The PDK used here is ASAP7 with modified .lib files: the timing, capacitance and power values were changed, while the .lef, .gds and wire RC files are unchanged. All results below are for the modified .lib, and differ from what the original PDK gives.

$ cat src/rtl/cpu_ad48_csr_file.sv
// cpu_ad48_csr_file: control/status register file for the cpu_ad48 core.
// Holds STATUS, SCRATCH, CYCLE and INSTRET. It consumes decoded CSR requests
// (R / RW / RS / RC) and returns the pre-update CSR value one cycle later.
//
// Handshake: req_valid has no ready. A request is accepted on every rising
// edge where req_valid=1 and resetn=1, back-to-back every cycle allowed.
// resp_valid pulses exactly one cycle after each accepted request.
// resp_rdata/resp_illegal are qualified by resp_valid and hold while it is low.
module cpu_ad48_csr_file #(
    parameter int              XLEN         = 48,
    parameter logic [11:0]     ADDR_STATUS  = 12'h300,
    parameter logic [11:0]     ADDR_SCRATCH = 12'h340,
    parameter logic [11:0]     ADDR_CYCLE   = 12'hC00,
    parameter logic [11:0]     ADDR_INSTRET = 12'hC02,
    parameter logic [XLEN-1:0] STATUS_RESET = XLEN'(3)
) (
    input  logic            clk,
    input  logic            resetn,
    input  logic            req_valid,
    input  logic [1:0]      req_op,
    input  logic [11:0]     req_addr,
    input  logic [XLEN-1:0] req_wdata,
    input  logic            retire,
    output logic            resp_valid,
    output logic [XLEN-1:0] resp_rdata,
    output logic            resp_illegal,
    output logic [XLEN-1:0] csr_status,
    output logic [1:0]      priv_mode,
    output logic [XLEN-1:0] csr_cycle,
    output logic [XLEN-1:0] csr_instret
);

    localparam logic [1:0] OP_R  = 2'b00;
    localparam logic [1:0] OP_RW = 2'b01;
    localparam logic [1:0] OP_RS = 2'b10;
    localparam logic [1:0] OP_RC = 2'b11;

    logic [XLEN-1:0] status_q;
    logic [XLEN-1:0] scratch_q;
    logic [XLEN-1:0] cycle_q;
    logic [XLEN-1:0] instret_q;

    logic            hit_status;
    logic            hit_scratch;
    logic            hit_cycle;
    logic            hit_instret;
    logic            req_illegal;
    logic            do_write;
    logic [XLEN-1:0] rd_val;
    logic [XLEN-1:0] wr_val;

    assign hit_status  = (req_addr == ADDR_STATUS);
    assign hit_scratch = (req_addr == ADDR_SCRATCH);
    assign hit_cycle   = (req_addr == ADDR_CYCLE);
    assign hit_instret = (req_addr == ADDR_INSTRET);

    // Unknown address, or any modifying op aimed at a read-only counter.
    assign req_illegal = ~(hit_status | hit_scratch | hit_cycle | hit_instret)
                       | ((hit_cycle | hit_instret) & (req_op != OP_R));

    // RS/RC with a zero mask still "write", but the value is unchanged.
    assign do_write = req_valid & ~req_illegal & (req_op != OP_R);

    // Select the current (pre-update) value of the addressed CSR.
    always_comb begin
        rd_val = '0;
        if (hit_status)       rd_val = status_q;
        else if (hit_scratch) rd_val = scratch_q;
        else if (hit_cycle)   rd_val = cycle_q;
        else if (hit_instret) rd_val = instret_q;
    end

    // Compute the post-update value for the writable CSRs.
    always_comb begin
        wr_val = rd_val;
        case (req_op)
            OP_RW:   wr_val = req_wdata;
            OP_RS:   wr_val = rd_val | req_wdata;
            OP_RC:   wr_val = rd_val & ~req_wdata;
            default: wr_val = rd_val;
        endcase
    end

    // CSR state: writable registers plus the two free-running counters.
    always_ff @(posedge clk) begin
        if (!resetn) begin
            status_q  <= STATUS_RESET;
            scratch_q <= '0;
            cycle_q   <= '0;
            instret_q <= '0;
        end else begin
            cycle_q <= cycle_q + XLEN'(1);
            if (retire) instret_q <= instret_q + XLEN'(1);
            if (do_write && hit_status)  status_q  <= wr_val;
            if (do_write && hit_scratch) scratch_q <= wr_val;
        end
    end

    // Response register: one-cycle latency, data held while no response.
    always_ff @(posedge clk) begin
        if (!resetn) begin
            resp_valid   <= 1'b0;
            resp_rdata   <= '0;
            resp_illegal <= 1'b0;
        end else begin
            resp_valid <= req_valid;
            if (req_valid) begin
                resp_rdata   <= req_illegal ? '0 : rd_val;
                resp_illegal <= req_illegal;
            end
        end
    end

    assign csr_status  = status_q;
    assign priv_mode   = status_q[1:0];
    assign csr_cycle   = cycle_q;
    assign csr_instret = instret_q;

endmodule

$ cat config.mk
export PLATFORM = asap7
export DESIGN_NAME = cpu_ad48_csr_file
export DESIGN_NICKNAME = d
export VERILOG_FILES = /design/src/rtl/cpu_ad48_csr_file.sv
export SDC_FILE = /design/constraint.sdc
export NUM_CORES = 1
export LEC_CHECK = 0
export BUFFER_PORTS_ARGS = -buffer_cell BUFx4_ASAP7_75t_R
export CORE_UTILIZATION = 59
export CORNER = WC
export CTS_BUF_LIST = BUFx8_ASAP7_75t_R
export DETAILED_ROUTE_END_ITERATION = 10
export HOLD_SLACK_MARGIN = 15.0
export PLACE_DENSITY = 0.9
export SLEW_MARGIN = 20
export SYNTH_ARGS = -nofsm -noshare
export SYNTH_HDL_FRONTEND = slang
export SYNTH_SLANG_ARGS = --single-unit
export TNS_END_PERCENT = 20
export WC_NLDM_LIB_FILES = /design/modified/asap7sc7p5t_AO_RVT_SS_nldm_211120.lib /design/modified/asap7sc7p5t_INVBUF_RVT_SS_nldm_220122.lib /design/modified/asap7sc7p5t_OA_RVT_SS_nldm_211120.lib /design/modified/asap7sc7p5t_SIMPLE_RVT_SS_nldm_211120.lib /design/modified/asap7sc7p5t_SEQ_RVT_SS_nldm_220123.lib
$ cat constraint.sdc
# times in ps, capacitances in fF
create_clock -name clk -period 410 [get_ports clk]
set_input_delay 61.5 -clock clk [delete_from_list [all_inputs] [get_ports clk]]
set_output_delay 61.5 -clock clk [all_outputs]
set_load 3 [all_outputs]
$ cat asap7_excerpts/config.mk
# From asap7/config.mk (excerpt)
# The design's config.mk overrides what is set with ?=.
export DONT_USE_CELLS          = *x1p*_ASAP7* *xp*_ASAP7*
export DONT_USE_CELLS          += SDF* ICG*
export IO_PLACER_H             ?= M4
export IO_PLACER_V             ?= M5
export MIN_ROUTING_LAYER       ?= M2
export MIN_CLK_ROUTING_LAYER   ?= M4
export MAX_ROUTING_LAYER       ?= M7
$ cat asap7_excerpts/tech.lef
# From asap7/lef/asap7_tech_1x_201209.lef (excerpt)
LAYER M1
  TYPE ROUTING ;
  DIRECTION VERTICAL ;
  PITCH 0.036 ;
  WIDTH 0.018 ;
END M1
LAYER M2
  TYPE ROUTING ;
  DIRECTION HORIZONTAL ;
  WIDTH 0.018 ;
  PITCH 0.045 0.036 ;
END M2
LAYER M3
  TYPE ROUTING ;
  DIRECTION VERTICAL ;
  PITCH 0.036 ;
  WIDTH 0.018 ;
END M3
LAYER M4
  TYPE ROUTING ;
  DIRECTION HORIZONTAL ;
  PITCH 0.048 ;
  WIDTH 0.024 ;
END M4
LAYER M5
  TYPE ROUTING ;
  DIRECTION VERTICAL ;
  PITCH 0.048 ;
  WIDTH 0.024 ;
END M5
LAYER M6
  TYPE ROUTING ;
  DIRECTION HORIZONTAL ;
  PITCH 0.064 ;
  WIDTH 0.032 ;
END M6
LAYER M7
  TYPE ROUTING ;
  DIRECTION VERTICAL ;
  PITCH 0.064 ;
  WIDTH 0.032 ;
  TYPE ROUTING ;
  DIRECTION VERTICAL ;
END M7
# From asap7/lef/asap7sc7p5t_28_R_1x_220121a.lef (excerpt)
SITE asap7sc7p5t
  CLASS CORE ;
  SIZE 0.054 BY 0.270 ;
END asap7sc7p5t
$ cat asap7_excerpts/setRC.tcl
# From asap7/setRC.tcl (excerpt)
# Resistance in kohm and capacitance in fF, per um of wire. Final timing uses extracted values instead.
set_layer_rc -layer M2 -resistance 4.62311E-02 -capacitance 1.84542E-01
set_layer_rc -layer M3 -resistance 3.63251E-02 -capacitance 1.53955E-01
set_layer_rc -layer M4 -resistance 2.03083E-02 -capacitance 1.89434E-01
set_layer_rc -layer M5 -resistance 1.93005E-02 -capacitance 1.71593E-01
set_layer_rc -layer M6 -resistance 1.18619E-02 -capacitance 1.76146E-01
set_layer_rc -layer M7 -resistance 1.25311E-02 -capacitance 1.47030E-01
set_wire_rc -signal -resistance 3.23151E-02 -capacitance 1.73323E-01
set_wire_rc -clock -resistance 5.13971E-02 -capacitance 1.44549E-01
$ cat asap7_excerpts/modified/cells.lib
/* modified .lib (not the original values) */
/* Excerpt of the modified library that the flow read. Cells: for some kinds of gate, the type with
   the most total area after synthesis of run 1. It also covers part of the worst setup path after
   synthesis of run 1. Some of that path's arcs have their delay table, with only the index points
   near the path's slews and loads. Of an arc's conditions, only those that set its delay on the
   path are kept. The other tables are samples, cut to their first index points. All files have the
   units and conditions of the first. Other cells, attributes and tables are omitted. */
/* /design/modified/asap7sc7p5t_AO_RVT_SS_nldm_211120.lib (modified) */
library (asap7sc7p5t_AO_RVT_SS_nldm_211120) {
  delay_model : table_lookup;
  capacitive_load_unit (1,ff);
  leakage_power_unit : "1pW";
  time_unit : "1ps";
  voltage_unit : "1V";
  nom_voltage : 0.63;
  lu_table_template (delay_template_7x7_x1) {
    variable_1 : input_net_transition;
    variable_2 : total_output_net_capacitance;
  }
  cell (AO21x1_ASAP7_75t_R) {
    area : 0.08748;
    leakage_power () {
      value : 749.918;
    }
    pin (Y) {
      direction : output;
      function : "(A1 * A2) + (B)";
      max_capacitance : 46.08;
      timing () {
        related_pin : "A1";
        timing_sense : positive_unate;
        timing_type : combinational;
        cell_rise (delay_template_7x7_x1) {
          index_1 ("5, 10");
          index_2 ("0.72, 1.44, 2.88");
          values ( \
            "14.7182, 17.8502, 23.6204", \
            "15.4714, 18.6052, 24.3746" \
          );
        }
      }
    }
    pin (A1) {
      direction : input;
      capacitance : 0.504216;
    }
    pin (A2) {
      direction : input;
      capacitance : 0.517687;
    }
    pin (B) {
      direction : input;
      capacitance : 0.518558;
    }
  }
}
/* /design/modified/asap7sc7p5t_INVBUF_RVT_SS_nldm_220122.lib (modified) */
library (asap7sc7p5t_INVBUF_RVT_SS_nldm_211120) {
  lu_table_template (delay_template_7x7_x1) {
    variable_1 : input_net_transition;
    variable_2 : total_output_net_capacitance;
  }
  cell (BUFx2_ASAP7_75t_R) {
    area : 0.0729;
    leakage_power () {
      value : 886.373;
    }
    pin (Y) {
      direction : output;
      function : "A";
      max_capacitance : 92.16;
    }
    pin (A) {
      direction : input;
      capacitance : 0.562215;
    }
  }
  cell (BUFx3_ASAP7_75t_R) {
    area : 0.08748;
    pin (Y) {
      direction : output;
      function : "A";
      max_capacitance : 92.16;
      timing () {
        related_pin : "A";
        timing_sense : positive_unate;
        timing_type : combinational;
        cell_fall (delay_template_7x7_x1) {
          index_1 ("10, 20, 40, 80");
          index_2 ("1.44, 2.88, 5.76, 11.52");
          values ( \
            "18.5024, 20.8729, 24.8212, 31.8158", \
            "21.0605, 23.4334, 27.3913, 34.3918", \
            "25.9274, 28.2823, 32.2551, 39.2527", \
            "33.3437, 35.9244, 40.0711, 47.2251" \
          );
        }
      }
    }
    pin (A) {
      direction : input;
      capacitance : 0.652355;
    }
  }
  cell (INVx1_ASAP7_75t_R) {
    area : 0.04374;
    leakage_power () {
      value : 594.013;
    }
    pin (Y) {
      direction : output;
      function : "!A";
      max_capacitance : 46.08;
      timing () {
        related_pin : "A";
        timing_sense : negative_unate;
        timing_type : combinational;
        cell_rise (delay_template_7x7_x1) {
          index_1 ("5, 10, 20");
          index_2 ("0.72, 1.44");
          values ( \
            "5.86226, 8.62775", \
            "6.90625, 9.69081", \
            "8.9739, 11.817" \
          );
        }
      }
    }
    pin (A) {
      direction : input;
      capacitance : 0.74082;
    }
  }
}
/* /design/modified/asap7sc7p5t_OA_RVT_SS_nldm_211120.lib (modified) */
library (asap7sc7p5t_OA_RVT_SS_nldm_211120) {
  lu_table_template (delay_template_7x7_x1) {
    variable_1 : input_net_transition;
    variable_2 : total_output_net_capacitance;
  }
  power_lut_template (power_template_7x7_x1) {
    variable_1 : input_transition_time;
    variable_2 : total_output_net_capacitance;
  }
  cell (OA211x2_ASAP7_75t_R) {
    area : 0.11664;
    leakage_power () {
      value : 1391.73;
    }
    pin (Y) {
      direction : output;
      function : "(A1 * B * C) + (A2 * B * C)";
      max_capacitance : 92.16;
      timing () {
        related_pin : "B";
        timing_sense : positive_unate;
        timing_type : combinational;
        when : "(A1 * !A2 * C)";
        cell_rise (delay_template_7x7_x1) {
          index_1 ("10, 20");
          index_2 ("1.44, 2.88, 5.76");
          values ( \
            "30.5968, 35.5539, 43.8639", \
            "32.6051, 37.5571, 45.8635" \
          );
        }
      }
      internal_power () {
        related_pin : "C";
        when : "(!A1 * A2 * B)";
        rise_power (power_template_7x7_x1) {
          index_1 ("5, 10");
          index_2 ("1.44, 2.88, 5.76");
          values ( \
            "0.151414, 0.155382, 0.161024", \
            "0.150702, 0.154682, 0.160376" \
          );
        }
      }
    }
    pin (A1) {
      direction : input;
      capacitance : 0.547547;
    }
    pin (A2) {
      direction : input;
      capacitance : 0.582498;
    }
    pin (B) {
      direction : input;
      capacitance : 0.44158;
    }
    pin (C) {
      direction : input;
      capacitance : 0.453939;
    }
  }
}
/* /design/modified/asap7sc7p5t_SIMPLE_RVT_SS_nldm_211120.lib (modified) */
library (asap7sc7p5t_SIMPLE_RVT_SS_nldm_211120) {
  lu_table_template (delay_template_7x7_x1) {
    variable_1 : input_net_transition;
    variable_2 : total_output_net_capacitance;
  }
  power_lut_template (power_template_7x7_x1) {
    variable_1 : input_transition_time;
    variable_2 : total_output_net_capacitance;
  }
  cell (AND5x1_ASAP7_75t_R) {
    area : 0.11664;
    leakage_power () {
      value : 807.55;
    }
    pin (Y) {
      direction : output;
      function : "(A * B * C * D * E)";
      max_capacitance : 368.64;
      timing () {
        related_pin : "A";
        timing_sense : positive_unate;
        timing_type : combinational;
        cell_rise (delay_template_7x7_x1) {
          index_1 ("5, 10");
          index_2 ("5.76, 11.52");
          values ( \
            "85.1101, 123.268", \
            "86.1249, 124.301" \
          );
        }
      }
    }
    pin (A) {
      direction : input;
      capacitance : 0.461783;
    }
    pin (B) {
      direction : input;
      capacitance : 0.415763;
    }
    pin (C) {
      direction : input;
      capacitance : 0.414492;
    }
    pin (D) {
      direction : input;
      capacitance : 0.414215;
    }
    pin (E) {
      direction : input;
      capacitance : 0.450714;
    }
  }
  cell (NAND2x1_ASAP7_75t_R) {
    area : 0.08748;
    leakage_power () {
      value : 652.736;
    }
    pin (Y) {
      direction : output;
      function : "(!A) + (!B)";
      max_capacitance : 46.08;
      timing () {
        related_pin : "B";
        timing_sense : negative_unate;
        timing_type : combinational;
        cell_rise (delay_template_7x7_x1) {
          index_1 ("20, 40");
          index_2 ("0.72, 1.44");
          values ( \
            "16.1442, 20.5341", \
            "21.2571, 27.0367" \
          );
        }
      }
      internal_power () {
        related_pin : "B";
        rise_power (power_template_7x7_x1) {
          index_1 ("5, 10, 20");
          index_2 ("0.72, 1.44, 2.88");
          values ( \
            "0.187349, 0.193209, 0.197472", \
            "0.179655, 0.186992, 0.192074", \
            "0.17368, 0.177638, 0.185047" \
          );
        }
      }
    }
    pin (A) {
      direction : input;
      capacitance : 0.971144;
    }
    pin (B) {
      direction : input;
      capacitance : 0.970666;
    }
  }
  cell (NOR2x1_ASAP7_75t_R) {
    area : 0.08748;
    leakage_power () {
      value : 825.043;
    }
    pin (Y) {
      direction : output;
      function : "(!A * !B)";
      max_capacitance : 46.08;
      timing () {
        related_pin : "A";
        timing_sense : negative_unate;
        timing_type : combinational;
        cell_rise (delay_template_7x7_x1) {
          index_1 ("5, 10");
          index_2 ("0.72, 1.44");
          values ( \
            "9.62184, 12.8304", \
            "10.748, 13.9804" \
          );
        }
      }
    }
    pin (A) {
      direction : input;
      capacitance : 0.846185;
    }
    pin (B) {
      direction : input;
      capacitance : 0.860089;
    }
  }
  cell (OR3x1_ASAP7_75t_R) {
    area : 0.08748;
    leakage_power () {
      value : 612.887;
    }
    pin (Y) {
      direction : output;
      function : "(A) + (B) + (C)";
      max_capacitance : 46.08;
      timing () {
        related_pin : "C";
        timing_sense : positive_unate;
        timing_type : combinational;
        cell_fall (delay_template_7x7_x1) {
          index_1 ("10, 20, 40");
          index_2 ("0.72, 1.44, 2.88, 5.76");
          values ( \
            "30.5554, 34.3708, 40.6142, 51.3014", \
            "31.94, 35.7495, 41.979, 52.6608", \
            "34.4734, 38.2784, 44.4867, 55.1948" \
          );
        }
      }
    }
    pin (A) {
      direction : input;
      capacitance : 0.626064;
    }
    pin (B) {
      direction : input;
      capacitance : 0.582429;
    }
    pin (C) {
      direction : input;
      capacitance : 0.583023;
    }
  }
  cell (OR4x1_ASAP7_75t_R) {
    area : 0.10206;
    pin (Y) {
      direction : output;
      function : "(A) + (B) + (C) + (D)";
      max_capacitance : 46.08;
      timing () {
        related_pin : "D";
        timing_sense : positive_unate;
        timing_type : combinational;
        cell_fall (delay_template_7x7_x1) {
          index_1 ("5, 10, 20");
          index_2 ("0.72, 1.44, 2.88");
          values ( \
            "39.2486, 43.593, 50.5851", \
            "39.958, 44.3117, 51.2794", \
            "41.1964, 45.5558, 52.5214" \
          );
        }
      }
    }
    pin (A) {
      direction : input;
      capacitance : 0.631546;
    }
    pin (B) {
      direction : input;
      capacitance : 0.581263;
    }
    pin (C) {
      direction : input;
      capacitance : 0.576672;
    }
    pin (D) {
      direction : input;
      capacitance : 0.598438;
    }
  }
  cell (OR5x1_ASAP7_75t_R) {
    area : 0.11664;
    pin (Y) {
      direction : output;
      function : "(A) + (B) + (C) + (D) + (E)";
      max_capacitance : 46.08;
      timing () {
        related_pin : "E";
        timing_sense : positive_unate;
        timing_type : combinational;
        cell_fall (delay_template_7x7_x1) {
          index_1 ("10, 20, 40");
          index_2 ("2.88, 5.76, 11.52");
          values ( \
            "62.1655, 74.6173, 95.9438", \
            "63.4599, 75.929, 97.2631", \
            "65.6053, 78.059, 99.4048" \
          );
        }
      }
    }
    pin (A) {
      direction : input;
      capacitance : 0.550686;
    }
    pin (B) {
      direction : input;
      capacitance : 0.495602;
    }
    pin (C) {
      direction : input;
      capacitance : 0.493841;
    }
    pin (D) {
      direction : input;
      capacitance : 0.4953;
    }
    pin (E) {
      direction : input;
      capacitance : 0.537704;
    }
  }
  cell (XNOR2x2_ASAP7_75t_R) {
    area : 0.16038;
    leakage_power () {
      value : 2623.97;
    }
    pin (Y) {
      direction : output;
      function : "(A * B) + (!A * !B)";
      max_capacitance : 92.16;
      timing () {
        related_pin : "A";
        timing_sense : positive_unate;
        timing_type : combinational;
        when : "B";
        cell_rise (delay_template_7x7_x1) {
          index_1 ("5, 10");
          index_2 ("1.44, 2.88, 5.76");
          values ( \
            "27.7143, 32.829, 41.6662", \
            "28.8644, 33.9809, 42.8191" \
          );
        }
      }
    }
    pin (A) {
      direction : input;
      capacitance : 1.12774;
    }
    pin (B) {
      direction : input;
      capacitance : 1.07349;
    }
  }
}
/* /design/modified/asap7sc7p5t_SEQ_RVT_SS_nldm_220123.lib (modified) */
library (asap7sc7p5t_SEQ_RVT_SS_nldm_220123) {
  lu_table_template (delay_template_7x7) {
    variable_1 : input_net_transition;
    variable_2 : total_output_net_capacitance;
  }
  power_lut_template (passive_power_template_7x1) {
    variable_1 : input_transition_time;
  }
  cell (DFFHQNx1_ASAP7_75t_R) {
    area : 0.2916;
    leakage_power () {
      value : 1448.19;
    }
    pin (QN) {
      direction : output;
      function : "IQN";
      max_capacitance : 46.08;
      timing () {
        related_pin : "CLK";
        timing_sense : non_unate;
        timing_type : rising_edge;
        cell_rise (delay_template_7x7) {
          index_1 ("5, 10");
          index_2 ("0.72, 1.44");
          values ( \
            "46.1586, 51.2782", \
            "47.3693, 52.4855" \
          );
        }
      }
    }
    pin (CLK) {
      direction : input;
      capacitance : 0.522566;
      internal_power () {
        when : "(!D * !QN)";
        fall_power (passive_power_template_7x1) {
          index_1 ("5, 10, 20");
          values ( \
            "0.509971, 0.507595, 0.502965" \
          );
        }
      }
    }
    pin (D) {
      direction : input;
      capacitance : 0.613929;
    }
    ff (IQN,IQNN) {
      clocked_on : "CLK";
      next_state : "!D";
    }
  }
}
The following results are with the modified .lib, not the original.
## The excerpt's cells in the synthesized netlist of run 1

Instances and area:

| cell | count | area (um^2) |
|---|---|---|
| DFFHQNx1 | 242 | 70.567 |
| NAND2x1 | 219 | 19.158 |
| OA211x2 | 105 | 12.247 |
| OR3x1 | 102 | 8.923 |
| INVx1 | 202 | 8.835 |
| AO21x1 | 100 | 8.748 |
| BUFx2 | 115 | 8.384 |
| AND5x1 | 49 | 5.715 |
| XNOR2x2 | 22 | 3.528 |
| OR4x1 | 34 | 3.470 |
| OR5x1 | 24 | 2.799 |
| BUFx3 | 12 | 1.050 |
| NOR2x1 | 10 | 0.875 |
| other types (25) | 386 | 45.256 |
| total | 1,622 | 199.556 |

## Cell delays on the worst setup path before layout of run 1

No wires, ideal clock.

| start of the path | value |
|---|---|
| path type | input to register |
| arrival at the input port | 61.5 ps |

Arcs:

| cell | arc | edge in and out | input slew (ps) | output load (fF) | arc delay (ps) | arrival at the output (ps) |
|---|---|---|---|---|---|---|
| OR4x1 | D to Y | fall to fall | 0.0 | 2.76 | 49.3 | 110.8 |
| OR3x1 | C to Y | fall to fall | 29.8 | 2.24 | 40.4 | 151.3 |
| OR5x1 | E to Y | fall to fall | 23.3 | 3.46 | 66.3 | 217.6 |
| BUFx3 | A to Y | fall to fall | 37.6 | 5.72 | 31.6 | 249.2 |
| BUFx3 | A to Y | fall to fall | 18.6 | 9.71 | 31.8 | 281.0 |
| NAND2x1 | B to Y | fall to rise | 27.3 | 0.44 | 16.1 | 297.2 |
| OA211x2 | B to Y | rise to rise | 19.7 | 0.61 | 29.7 | 326.9 |

| at the end point | value |
|---|---|
| arrival | 326.9 ps |
| required time | 391.1 ps |
| setup slack | 64.3 ps |

The following results are with the modified .lib, not the original.
==> run metrics, run 1 <==
GRT Total Usage=14.75%; # DRC=0; Crit. End Element=flip-flop; WP data required=around 480 ps; die footprint=415.8 um2; Leakage=1917 nW; GP Congestion=0.5894; Max Freq=2661 MHz; H-tree Lvls=1; CTS tree=done; clock-pin transition on the worst setup and hold timing paths=18 ps; input/output buffers=261; Fin Clk Skew=a little under 7 ps; Slew HR=22.69%; ys async rst share=0%; sequential fraction of the synthesis area=35.36%; fin. max-slew vios=0; share of layout cells above drive strength 1=between 30% and 40%; area growth from synthesis to layout=16.19%; worst skew pair latency=85 ps; CP Capture Point=csr_cycle[22]$_SDFF_PN0_; cts bufs inserted=30; Root Buffer=BUFx8; hold_buf cts=0; drt via density=8.413; Hold Crit Class=input pin to flip-flop; Post-Synthesis Cells=1,622; worst hold margin=approximately 23 ps; Fillers=roughly 1,600; Final nets=1,888; Cell Area, Synth=199.6 um2; Tmin final=around 380 ps; CP cell instances=OR4x2, OR4x1, BUFx2, OR3x1, XNOR2x2, AND2x2; crit path max fanout=11; critical path class=flip-flop to flip-flop; total of max-cap violations=0; DIE HEIGHT=around 20 um; RSZ-0062 raised after global routing=false; total number of yosys warnings=1; per-cell routed wire length=2.660 um; post-CTS setup buffer count=0; pwr/cell area=around 5000 mW/mm2; most frequent cells in the layout=BUFx4, DFFHQNx1, NAND2x1; flop and latch count out of synthesis=242; post-CTS sizing=0; setup TNS=0 ps; reg-to-reg critical path startpoint=csr_cycle[6]$_SDFF_PN0_; critical path launch point type=flip-flop; Design Area, Final=231.9 um2; endpoints failing setup=0; CP peak stage delay=just over 70 ps; status=complete, no violations; ANT cells=0; predominant post-synthesis flop cell=DFFHQNx1; CP arrival=445 ps; Crit. Startpoint=csr_cycle[6]$_SDFF_PN0_; final period utilization=91.67%; DRC violation total after the first TritonRoute iteration=slightly below 600; Vias=16,630; worst vdd ir=3.148 mV; Die W=20.39 um; GR Overflow Total=0; commonest non-fill, non-tap cell in the layout=BUFx4; Mapped Nets=1,688; dpl cell area=about 220 um2; R2R Setup Slk=34 ps; Core Box Area=roughly 330 um2; CP max-delay cell=OR4x1; min-delay src=req_valid; global-route wire length before repair=7.893 mm; Slew @ Worst Pin=247.4 ps; CTS sink cnt=approximately 240; IO Pins=262; HPWL after DPL=3.787 mm; post-synth cell types=38; final hold violation count=0; R2R depth=6; mean post-synth cell area=roughly 0.12 um2; worst flop-to-flop path endpoint=csr_cycle[22]$_SDFF_PN0_; Antenna Nets Post-Route=0; drt total wl=5.258 mm; 1st-pass router iterations=6; vias in the first global route=roughly 15,000; hold depth=2; pin count of the biggest net entering global routing=93; Longest Clk Path Bufs=3; FP Rows=67; initial core utilization=60.08%
-- critical path, delay by kind of cell (launching register included) --
| kind | cells | cell delay (ps) |
|---|---|---|
| XOR/XNOR | 1 | 39 |
| buffers and inverters | 1 | 48 |
| flip-flops | 1 | 67 |
| AND/OR/NAND/NOR | 4 | 200 |
-- where the power goes --
part	internal (mW)	leakage (nW)	total, mW	switching, mW
logic	0.0334	1570	0.0910	0.0560
clock network	0.234	66.7	0.457	0.223
registers	0.629	280	0.631	0.00165
total	0.896	1920	1.18	0.281
-- flip-flops by register name, summed over array words and instances, names as in the netlist --
register      cells
csr_cycle        48
csr_instret      48
csr_status       48
resp_rdata       48
scratch_q        48
resp_illegal      1
resp_valid        1
-- logic make-up after synthesis --
family	count (synthesis)	share of synthesized area, %
and+or+nand+nor	561	26.38
AOI/OAI and AO/OA	454	26.19
buffers and inverters	337	9.798
DFF	242	35.36
xor gates and xnor gates	28	2.280
-- synth_stat cells, types with 2 or more instances --
cell | number | area, um2
AO31x2 | 2 | 0.4666
AND5x1 | 49 | 5.715
INVx1 | 202 | 8.835
BUFx2 | 115 | 8.384
XNOR2x2 | 22 | 3.528
AOI21x1 | 5 | 0.5832
OR4x1 | 34 | 3.470
DFFHQNx1 | 242 | 70.57
OR5x1 | 24 | 2.799
OR2x2 | 29 | 2.537
AND3x2 | 10 | 1.021
OR4x2 | 3 | 0.3499
XNOR2x1 | 4 | 0.6998
AO21x1 | 100 | 8.748
OAI22x1 | 48 | 6.998
OA21x2 | 61 | 6.226
BUFx6f | 7 | 1.021
OR3x1 | 102 | 8.923
AND3x1 | 38 | 3.324
NOR2x1 | 10 | 0.8748
OAI21x1 | 80 | 9.331
AO32x1 | 3 | 0.3499
OR2x4 | 3 | 0.3499
NAND2x1 | 219 | 19.16
AO221x1 | 47 | 6.853
AND2x2 | 31 | 2.712
XOR2x2 | 2 | 0.3208
NOR3x1 | 5 | 0.8019
BUFx3 | 12 | 1.050
OA211x2 | 105 | 12.25
-- final cells by class --
type	instances	area [um2]	area share [%]
multi-input combinational	1043	109.4	47.20
sequential	242	70.57	30.43
timing repair buffer	303	31.58	13.62
inverter	202	8.835	3.811
clock buffer	39	6.823	2.943
tap	134	3.907	1.685
clock inverter	14	0.7144	0.3081
-- metal layers --
metal	part of all wire (%)	wire length [um]	track usage, %	vias up
M6	0	0	0	0
M7	0	0	0	-
M4	17	885	5.708	247
M5	3.9	206	3.249	0
M2	32	1669	33.26	8771
M3	47	2496	29.77	1503
M1	-	-	-	6111
-- worst min path at each step --
stage / slack [ps] / end
finish: 23 / resp_valid$_SDFF_PN0_
global route: 19 / resp_valid$_SDFF_PN0_
CTS: 21 / resp_valid$_SDFF_PN0_
detailed placement: 53 / resp_rdata[37]$_SDFFE_PN0P_
global placement: 53 / resp_rdata[35]$_SDFFE_PN0P_
floorplan: 52 / resp_rdata[10]$_SDFFE_PN0P_
-- per-stage QoR --
stage	std cells	power, mW	util [%]	worst slack (ps)
floorplan	1622	0.7115	-	64.28
global placement	1924	0.7364	67.54	29.49
detailed placement	1924	0.7371	67.54	23.51
CTS	1977	1.176	69.81	38.61
global route	1977	1.198	69.81	30.31
finish	1977	1.179	69.81	34.16
Note: power is estimated with default switching activity, not from simulation.
==> run 2: changes to the inputs <==
CORE_ASPECT_RATIO = 1.4   (was unset)
CORE_UTILIZATION = 30   (was 59)
PLACE_DENSITY = 0.56   (was 0.9)
The following results are with the modified .lib, not the original.
==> run 2 against run 1 <==
Against the previous run:
- first-iteration DRC count is 30% lower
- critical path depth is 1 lower
- sequential share of layout area is 0.57 points lower
- final cell count is 5.4% higher
- critical path type unchanged
- non-clock buffer count is 11 higher
- hold slack worse by 0.77 ps
- register-to-register slack better by 5 ps
- sequential power hardly changed
==> run metrics, run 2 (synthesis gave the netlist of run 1 again) <==
pin count of the biggest net entering global routing=67 (-28%); dpl ws=15.89 ps (-7.621 ps); utilization after layout=35.90% (-34 points); worst skew pair latency=88 ps (+3 ps); # DRC=0 (unchanged); hold_buf cts=0 (unchanged); drt via density=7.886 (-6.3%); RSZ-0062 raised after global routing=false; fin. max-slew vios=0 (unchanged); drt total wl=6.283 mm (+19%); clock-pin transition on the worst setup and hold timing paths=18 ps (about the same); Core Box Area=658.1 um2 (+98%); Crit. Startpoint=csr_cycle[12]$_SDFF_PN0_; Longest Clk Path Bufs=3 (unchanged); most frequent cells in the layout=BUFx4, DFFHQNx1, NAND2x1; Leakage=1943 nW (+1.3%); Tot Pwr=1.203 mW (+2.1%); global-route wire length before repair=9.047 mm (+15%); Antenna Nets Post-Route=0 (unchanged); switching power=0.3005 mW (+7.1%); reg-to-reg critical path startpoint=csr_cycle[12]$_SDFF_PN0_; total of max-cap violations=0 (unchanged); input/output buffers=261 (unchanged); 1st-pass router iterations=4 (-2); FP Rows=112 (+67%); Clk pwr share=39.8% (+1.0 points); post-CTS setup buffer count=0 (unchanged); pwr/cell area=5092 mW/mm2 (+0.17%); final period utilization=90.45% (-1.2 points); CP arrival=440 ps (-5 ps); endpoints failing setup=0 (unchanged); Sequential Power Share=52.3% (-1.2 points); post-CTS sizing=0 (unchanged); CTS sink cnt=242 (unchanged); worst vdd ir=2.231 mV (-29%); R2R Setup Slk=39 ps (+5 ps); Max Freq=2696 MHz (+1.3%); WP data required=479 ps (about the same); H-tree Lvls=1 (unchanged); CP Capture Point=csr_cycle[47]$_SDFF_PN0_; initial core utilization=30.32% (-30 points); critical path class=flip-flop to flip-flop; worst flop-to-flop path endpoint=csr_cycle[47]$_SDFF_PN0_; share of layout cells above drive strength 1=33.94% (+0.41 points); Vias=16,430 (-1.2%); HPWL after DPL=4.552 mm (+20%); GP Congestion=0.5826 (-1.2%); status=complete, no violations; switch share=24.98% (+1.2 points); CTS tree=done; ANT cells=0 (unchanged); critical path launch point type=flip-flop; commonest non-fill, non-tap cell in the layout=BUFx4; Final Non-Filler Cells=2,083 (+5.4%); Fin Clk Skew=7.318 ps (+0.3753 ps); final hold violation count=0 (unchanged); R2R depth=5 (-1); vias in the first global route=15,040 (-0.65%); combinational fraction of design power=7.8% (about the same); IO Pins=262 (unchanged); die footprint=773.8 um2 (+86%); Final nets=1,900 (+0.64%); Slew HR=42.60% (+20 points); Crit. End Element=flip-flop; Tmin final=370.9 ps (-4.977 ps); placed insts=2,025 (+5.2%); GRT Total Usage=9.396% (-5.4 points); setup TNS=0 ps (unchanged); Setup WS post-layout=39.14 ps (+4.977 ps); DIE HEIGHT=32.52 um (+59%); Slew @ Worst Pin=183.7 ps (-63.72 ps); Internal Power=0.9007 mW (+0.51%); per-cell routed wire length=3.016 um (+13%); crit path max fanout=15 (+4); cts bufs inserted=31 (+3.3%); GR Overflow Total=0 (unchanged); Hold Crit Class=input pin to flip-flop; Die W=23.80 um (+17%); area growth from synthesis to layout=18.40%; Root Buffer=BUFx8; DRC violation total after the first TritonRoute iteration=405 (-30%)
## run 2: cell types whose count changed in the layout (fill, tap and decap cells not counted), sizes merged
| cell | change |
|---|---|
| BUF | +11 |
| INV | +5 |
## run 2: worst min-delay path by stage
stage / startpoint / end / slack, ps / cells past startpoint
global placement: resp_rdata[23]$_SDFFE_PN0P_ / resp_rdata[23]$_SDFFE_PN0P_ / 53 / 1
finish: req_valid / resp_valid$_SDFF_PN0_ / 22 / 2
floorplan: resp_rdata[10]$_SDFFE_PN0P_ / resp_rdata[10]$_SDFFE_PN0P_ / 52 / 1
global route: req_valid / resp_valid$_SDFF_PN0_ / 16 / 2
CTS: req_valid / resp_valid$_SDFF_PN0_ / 17 / 2
detailed placement: resp_rdata[38]$_SDFFE_PN0P_ / resp_rdata[38]$_SDFFE_PN0P_ / 53 / 1
## run 2: power by group through the flow
stage	combinational (mW)	sequential, mW	clock [mW]
finish	0.0943	0.630	0.479
global route	0.0981	0.629	0.503
CTS	0.0944	0.630	0.484
detailed placement	0.0941	0.647	0
global placement	0.0941	0.647	0
floorplan	0.0642	0.647	0
## run 2: cell type report
cell class	count	area, um2
inverter	202	8.835
clock inverter	19	1.021
clock buffer	39	6.823
multi-input combinational	1043	109.4
fill	3169	421.8
tap	224	6.532
sequential	242	70.57
timing repair buffer	314	33.05
## run 2: metal layers
layer	global-route usage (%)	wire [um]	vias up
M7	0	0	-
M2	20.37	2330	9039
M3	19.38	3061	1023
M1	-	-	6139
M5	2.646	262	0
M6	0	0	0
M4	3.304	628	225
## run 2: critical path, cell delays in order, from the launching register on
cell,delay (ps)
DFFHQNx1,72
OR5x2,62
OR5x1,67
OR3x1,83
OAI21x1,25
AND3x1,40
## run 2: through the flow
step,cell area [um2],hold slack [ps]
2_1_floorplan,199.6,51.62
3_3_place_gp,228.4,52.79
3_5_place_dp,228.4,53.19
4_1_cts,236.3,17.10
5_1_grt,236.3,16.43
6_report,236.3,21.89
==> run 3: changes to the inputs <==
BUFFER_PORTS_ARGS = unset   (was -buffer_cell BUFx4_ASAP7_75t_R)
DONT_BUFFER_PORTS = 1   (was unset)
MAX_ROUTING_LAYER = M5   (was unset)
PLACE_DENSITY = 0.52   (was 0.56)
The following results are with the modified .lib, not the original.
==> run 3 against run 2 <==
Against the previous run:
- hold slack improved by 0.58 ps
- critical path depth is 1 higher
- die area unchanged
- largest power group unchanged
- core utilization down 3.7 points
- non-clock buffer count shrank 210
- clock skew down 0.45 ps
- clock power down 4%
- maximum frequency fell by 3.3%
- wire length rose by 6.7%
==> run metrics, run 3 (synthesis gave the netlist of run 1 again) <==
Root Buffer=BUFx8; IO Pins=262 (unchanged); utilization after layout=32.19% (-3.7 points); DIE HEIGHT=32.52 um (unchanged); placed insts=1,759 (-13%); per-cell routed wire length=3.588 um (+19%); Fin Clk Skew=6.869 ps (-0.4482 ps); CTS tree=done; CP arrival=454 ps (+14 ps); CP max-delay cell=OR3x1; Leakage=1516 nW (-22%); R2R depth=6 (+1); switching power=0.2753 mW (-8.4%); share of layout cells above drive strength 1=25.29% (-8.7 points); final hold violation count=0 (unchanged); cts bufs inserted=31 (unchanged); total of max-cap violations=0 (unchanged); area growth from synthesis to layout=6.152%; vias in the first global route=14,020 (-6.8%); Hold Crit Class=input pin to flip-flop; GR Overflow Total=0 (unchanged); Final nets=1,690 (-11%); post-CTS setup buffer count=0 (unchanged); Internal Power=0.8845 mW (-1.8%); Die W=23.80 um (unchanged); Fillers=3,103 (-2.1%); commonest non-fill, non-tap cell in the layout=DFFHQNx1; setup TNS=0 ps (unchanged); final period utilization=93.54% (+3.1 points); GRT Total Usage=12.95% (+3.6 points); Crit. Startpoint=req_addr[6]; Sequential Power Share=54.3% (+2.0 points); reg-to-reg critical path startpoint=csr_cycle[7]$_SDFF_PN0_; die footprint=773.8 um2 (unchanged); HPWL after DPL=4.659 mm (+2.3%); combinational fraction of design power=6.1% (-1.7 points); status=complete, no violations; crit path max fanout=95 (+80); WP buf/inv=1 (+1); Max Freq=2607 MHz (-3.3%); worst hold margin=22.47 ps (+0.5789 ps); worst flop-to-flop path endpoint=csr_cycle[37]$_SDFF_PN0_; min-delay src=retire; endpoints failing setup=0 (unchanged); R2R Setup Slk=38 ps (about the same); Vias=15,930 (-3.0%); Crit. End Element=flip-flop; switch share=23.71% (-1.3 points); worst skew pair latency=87 ps (about the same); drt total wl=6.706 mm (+6.7%); ANT cells=0 (unchanged); global-route wire length before repair=9.305 mm (+2.9%); Slew @ Worst Pin=319.9 ps (+136.2 ps); Slew HR=0.03201% (-43 points); Antenna Nets Post-Route=0 (unchanged); worst vdd ir=2.246 mV (+0.70%); pwr/cell area=5482 mW/mm2 (+7.7%); CP delay by family, top=simple AND/OR/NAND/NOR gates; initial core utilization=30.32% (unchanged); hold depth=2 (unchanged); FP Rows=112 (unchanged); input/output buffers=0 (-100%); pin count of the biggest net entering global routing=120 (+79%); 1st-pass router iterations=4 (unchanged); Final Non-Filler Cells=1,869 (-10%); drt via density=8.522 (+8.1%); # DRC=0 (unchanged); GP Congestion=0.6424 (+10%); CTS sink cnt=242 (unchanged); Crit path depth=6 (+1); Hold Path End=csr_instret[0]$_SDFFE_PN0P_; clock-pin transition on the worst setup and hold timing paths=16 ps (-2 ps); dpl cell area=200.2 um2 (-12%); Longest Clk Path Bufs=3 (unchanged); most frequent cells in the layout=DFFHQNx1, NAND2x1, INVx1; fin. max-slew vios=0 (unchanged); Tmin final=383.5 ps (+12.66 ps); Clk pwr share=39.6% (-0.2 points); WP data required=480 ps (about the same); RSZ-0062 raised after global routing=false; hold_buf cts=55 (+55); CP cell instances=OR3x1, NOR3x1, BUFx5, AO221x1, AND5x1, OA211x2; critical path class=input pin to flip-flop; critical path launch point type=input pin; H-tree Lvls=1 (unchanged); DRC violation total after the first TritonRoute iteration=288 (-29%); Core Box Area=658.1 um2 (unchanged); Design Area, Final=211.8 um2 (-10%); CP peak stage delay=78 ps (-5 ps)
==> run 3: through the flow <==
step	setup WS (ps)	total power, mW
5_1_grt	29.12	1.188
3_5_place_dp	23.14	0.7038
6_report	26.48	1.161
4_1_cts	34.40	1.166
2_1_floorplan	64.28	0.7115
3_3_place_gp	8.632	0.7035
==> run 3: layer usage <==
layer  global-route usage [%]  wire length (um)  share of wire (%)
M2                      21.75              2378                 35
M3                      19.19              3053                 46
M4                      5.010               966                 14
M5                      2.911               308                4.6
M6                          -                 0                  0
M7                          -                 0                  0
==> run 3: cell type report <==
type / count / area [um2] / share of cell area, %
clock buffers: 38 / 6.648 / 3.139
clock inverters: 16 / 0.7727 / 0.3648
inverters: 202 / 8.835 / 4.171
multi-input cells: 1043 / 109.4 / 51.66
flip-flops and latches: 242 / 70.57 / 33.31
well taps: 224 / 6.532 / 3.083
repair buffers: 104 / 9.040 / 4.267
==> run 3: power by group through the flow <==
stage          Combinational, mW  Clock [mW]  Sequential (mW)
3_3_place_gp              0.0564           0            0.647
5_1_grt                   0.0731       0.485            0.629
4_1_cts                   0.0694       0.466            0.630
2_1_floorplan             0.0642           0            0.647
3_5_place_dp              0.0566           0            0.647
6_report                  0.0706       0.460            0.630
==> run 3: how the worst max path moves through the flow <==
| stage | end | slack (ps) |
|---|---|---|
| 4_1_cts | csr_cycle[37]$_SDFF_PN0_ | 34 |
| 5_1_grt | csr_cycle[37]$_SDFF_PN0_ | 29 |
| 3_5_place_dp | csr_status[37]$_SDFFE_PN0P_ | 23 |
| 6_report | scratch_q[37]$_SDFFE_PN0P_ | 26 |
| 3_3_place_gp | csr_status[37]$_SDFFE_PN0P_ | 9 |
| 2_1_floorplan | scratch_q[10]$_SDFFE_PN0P_ | 64 |
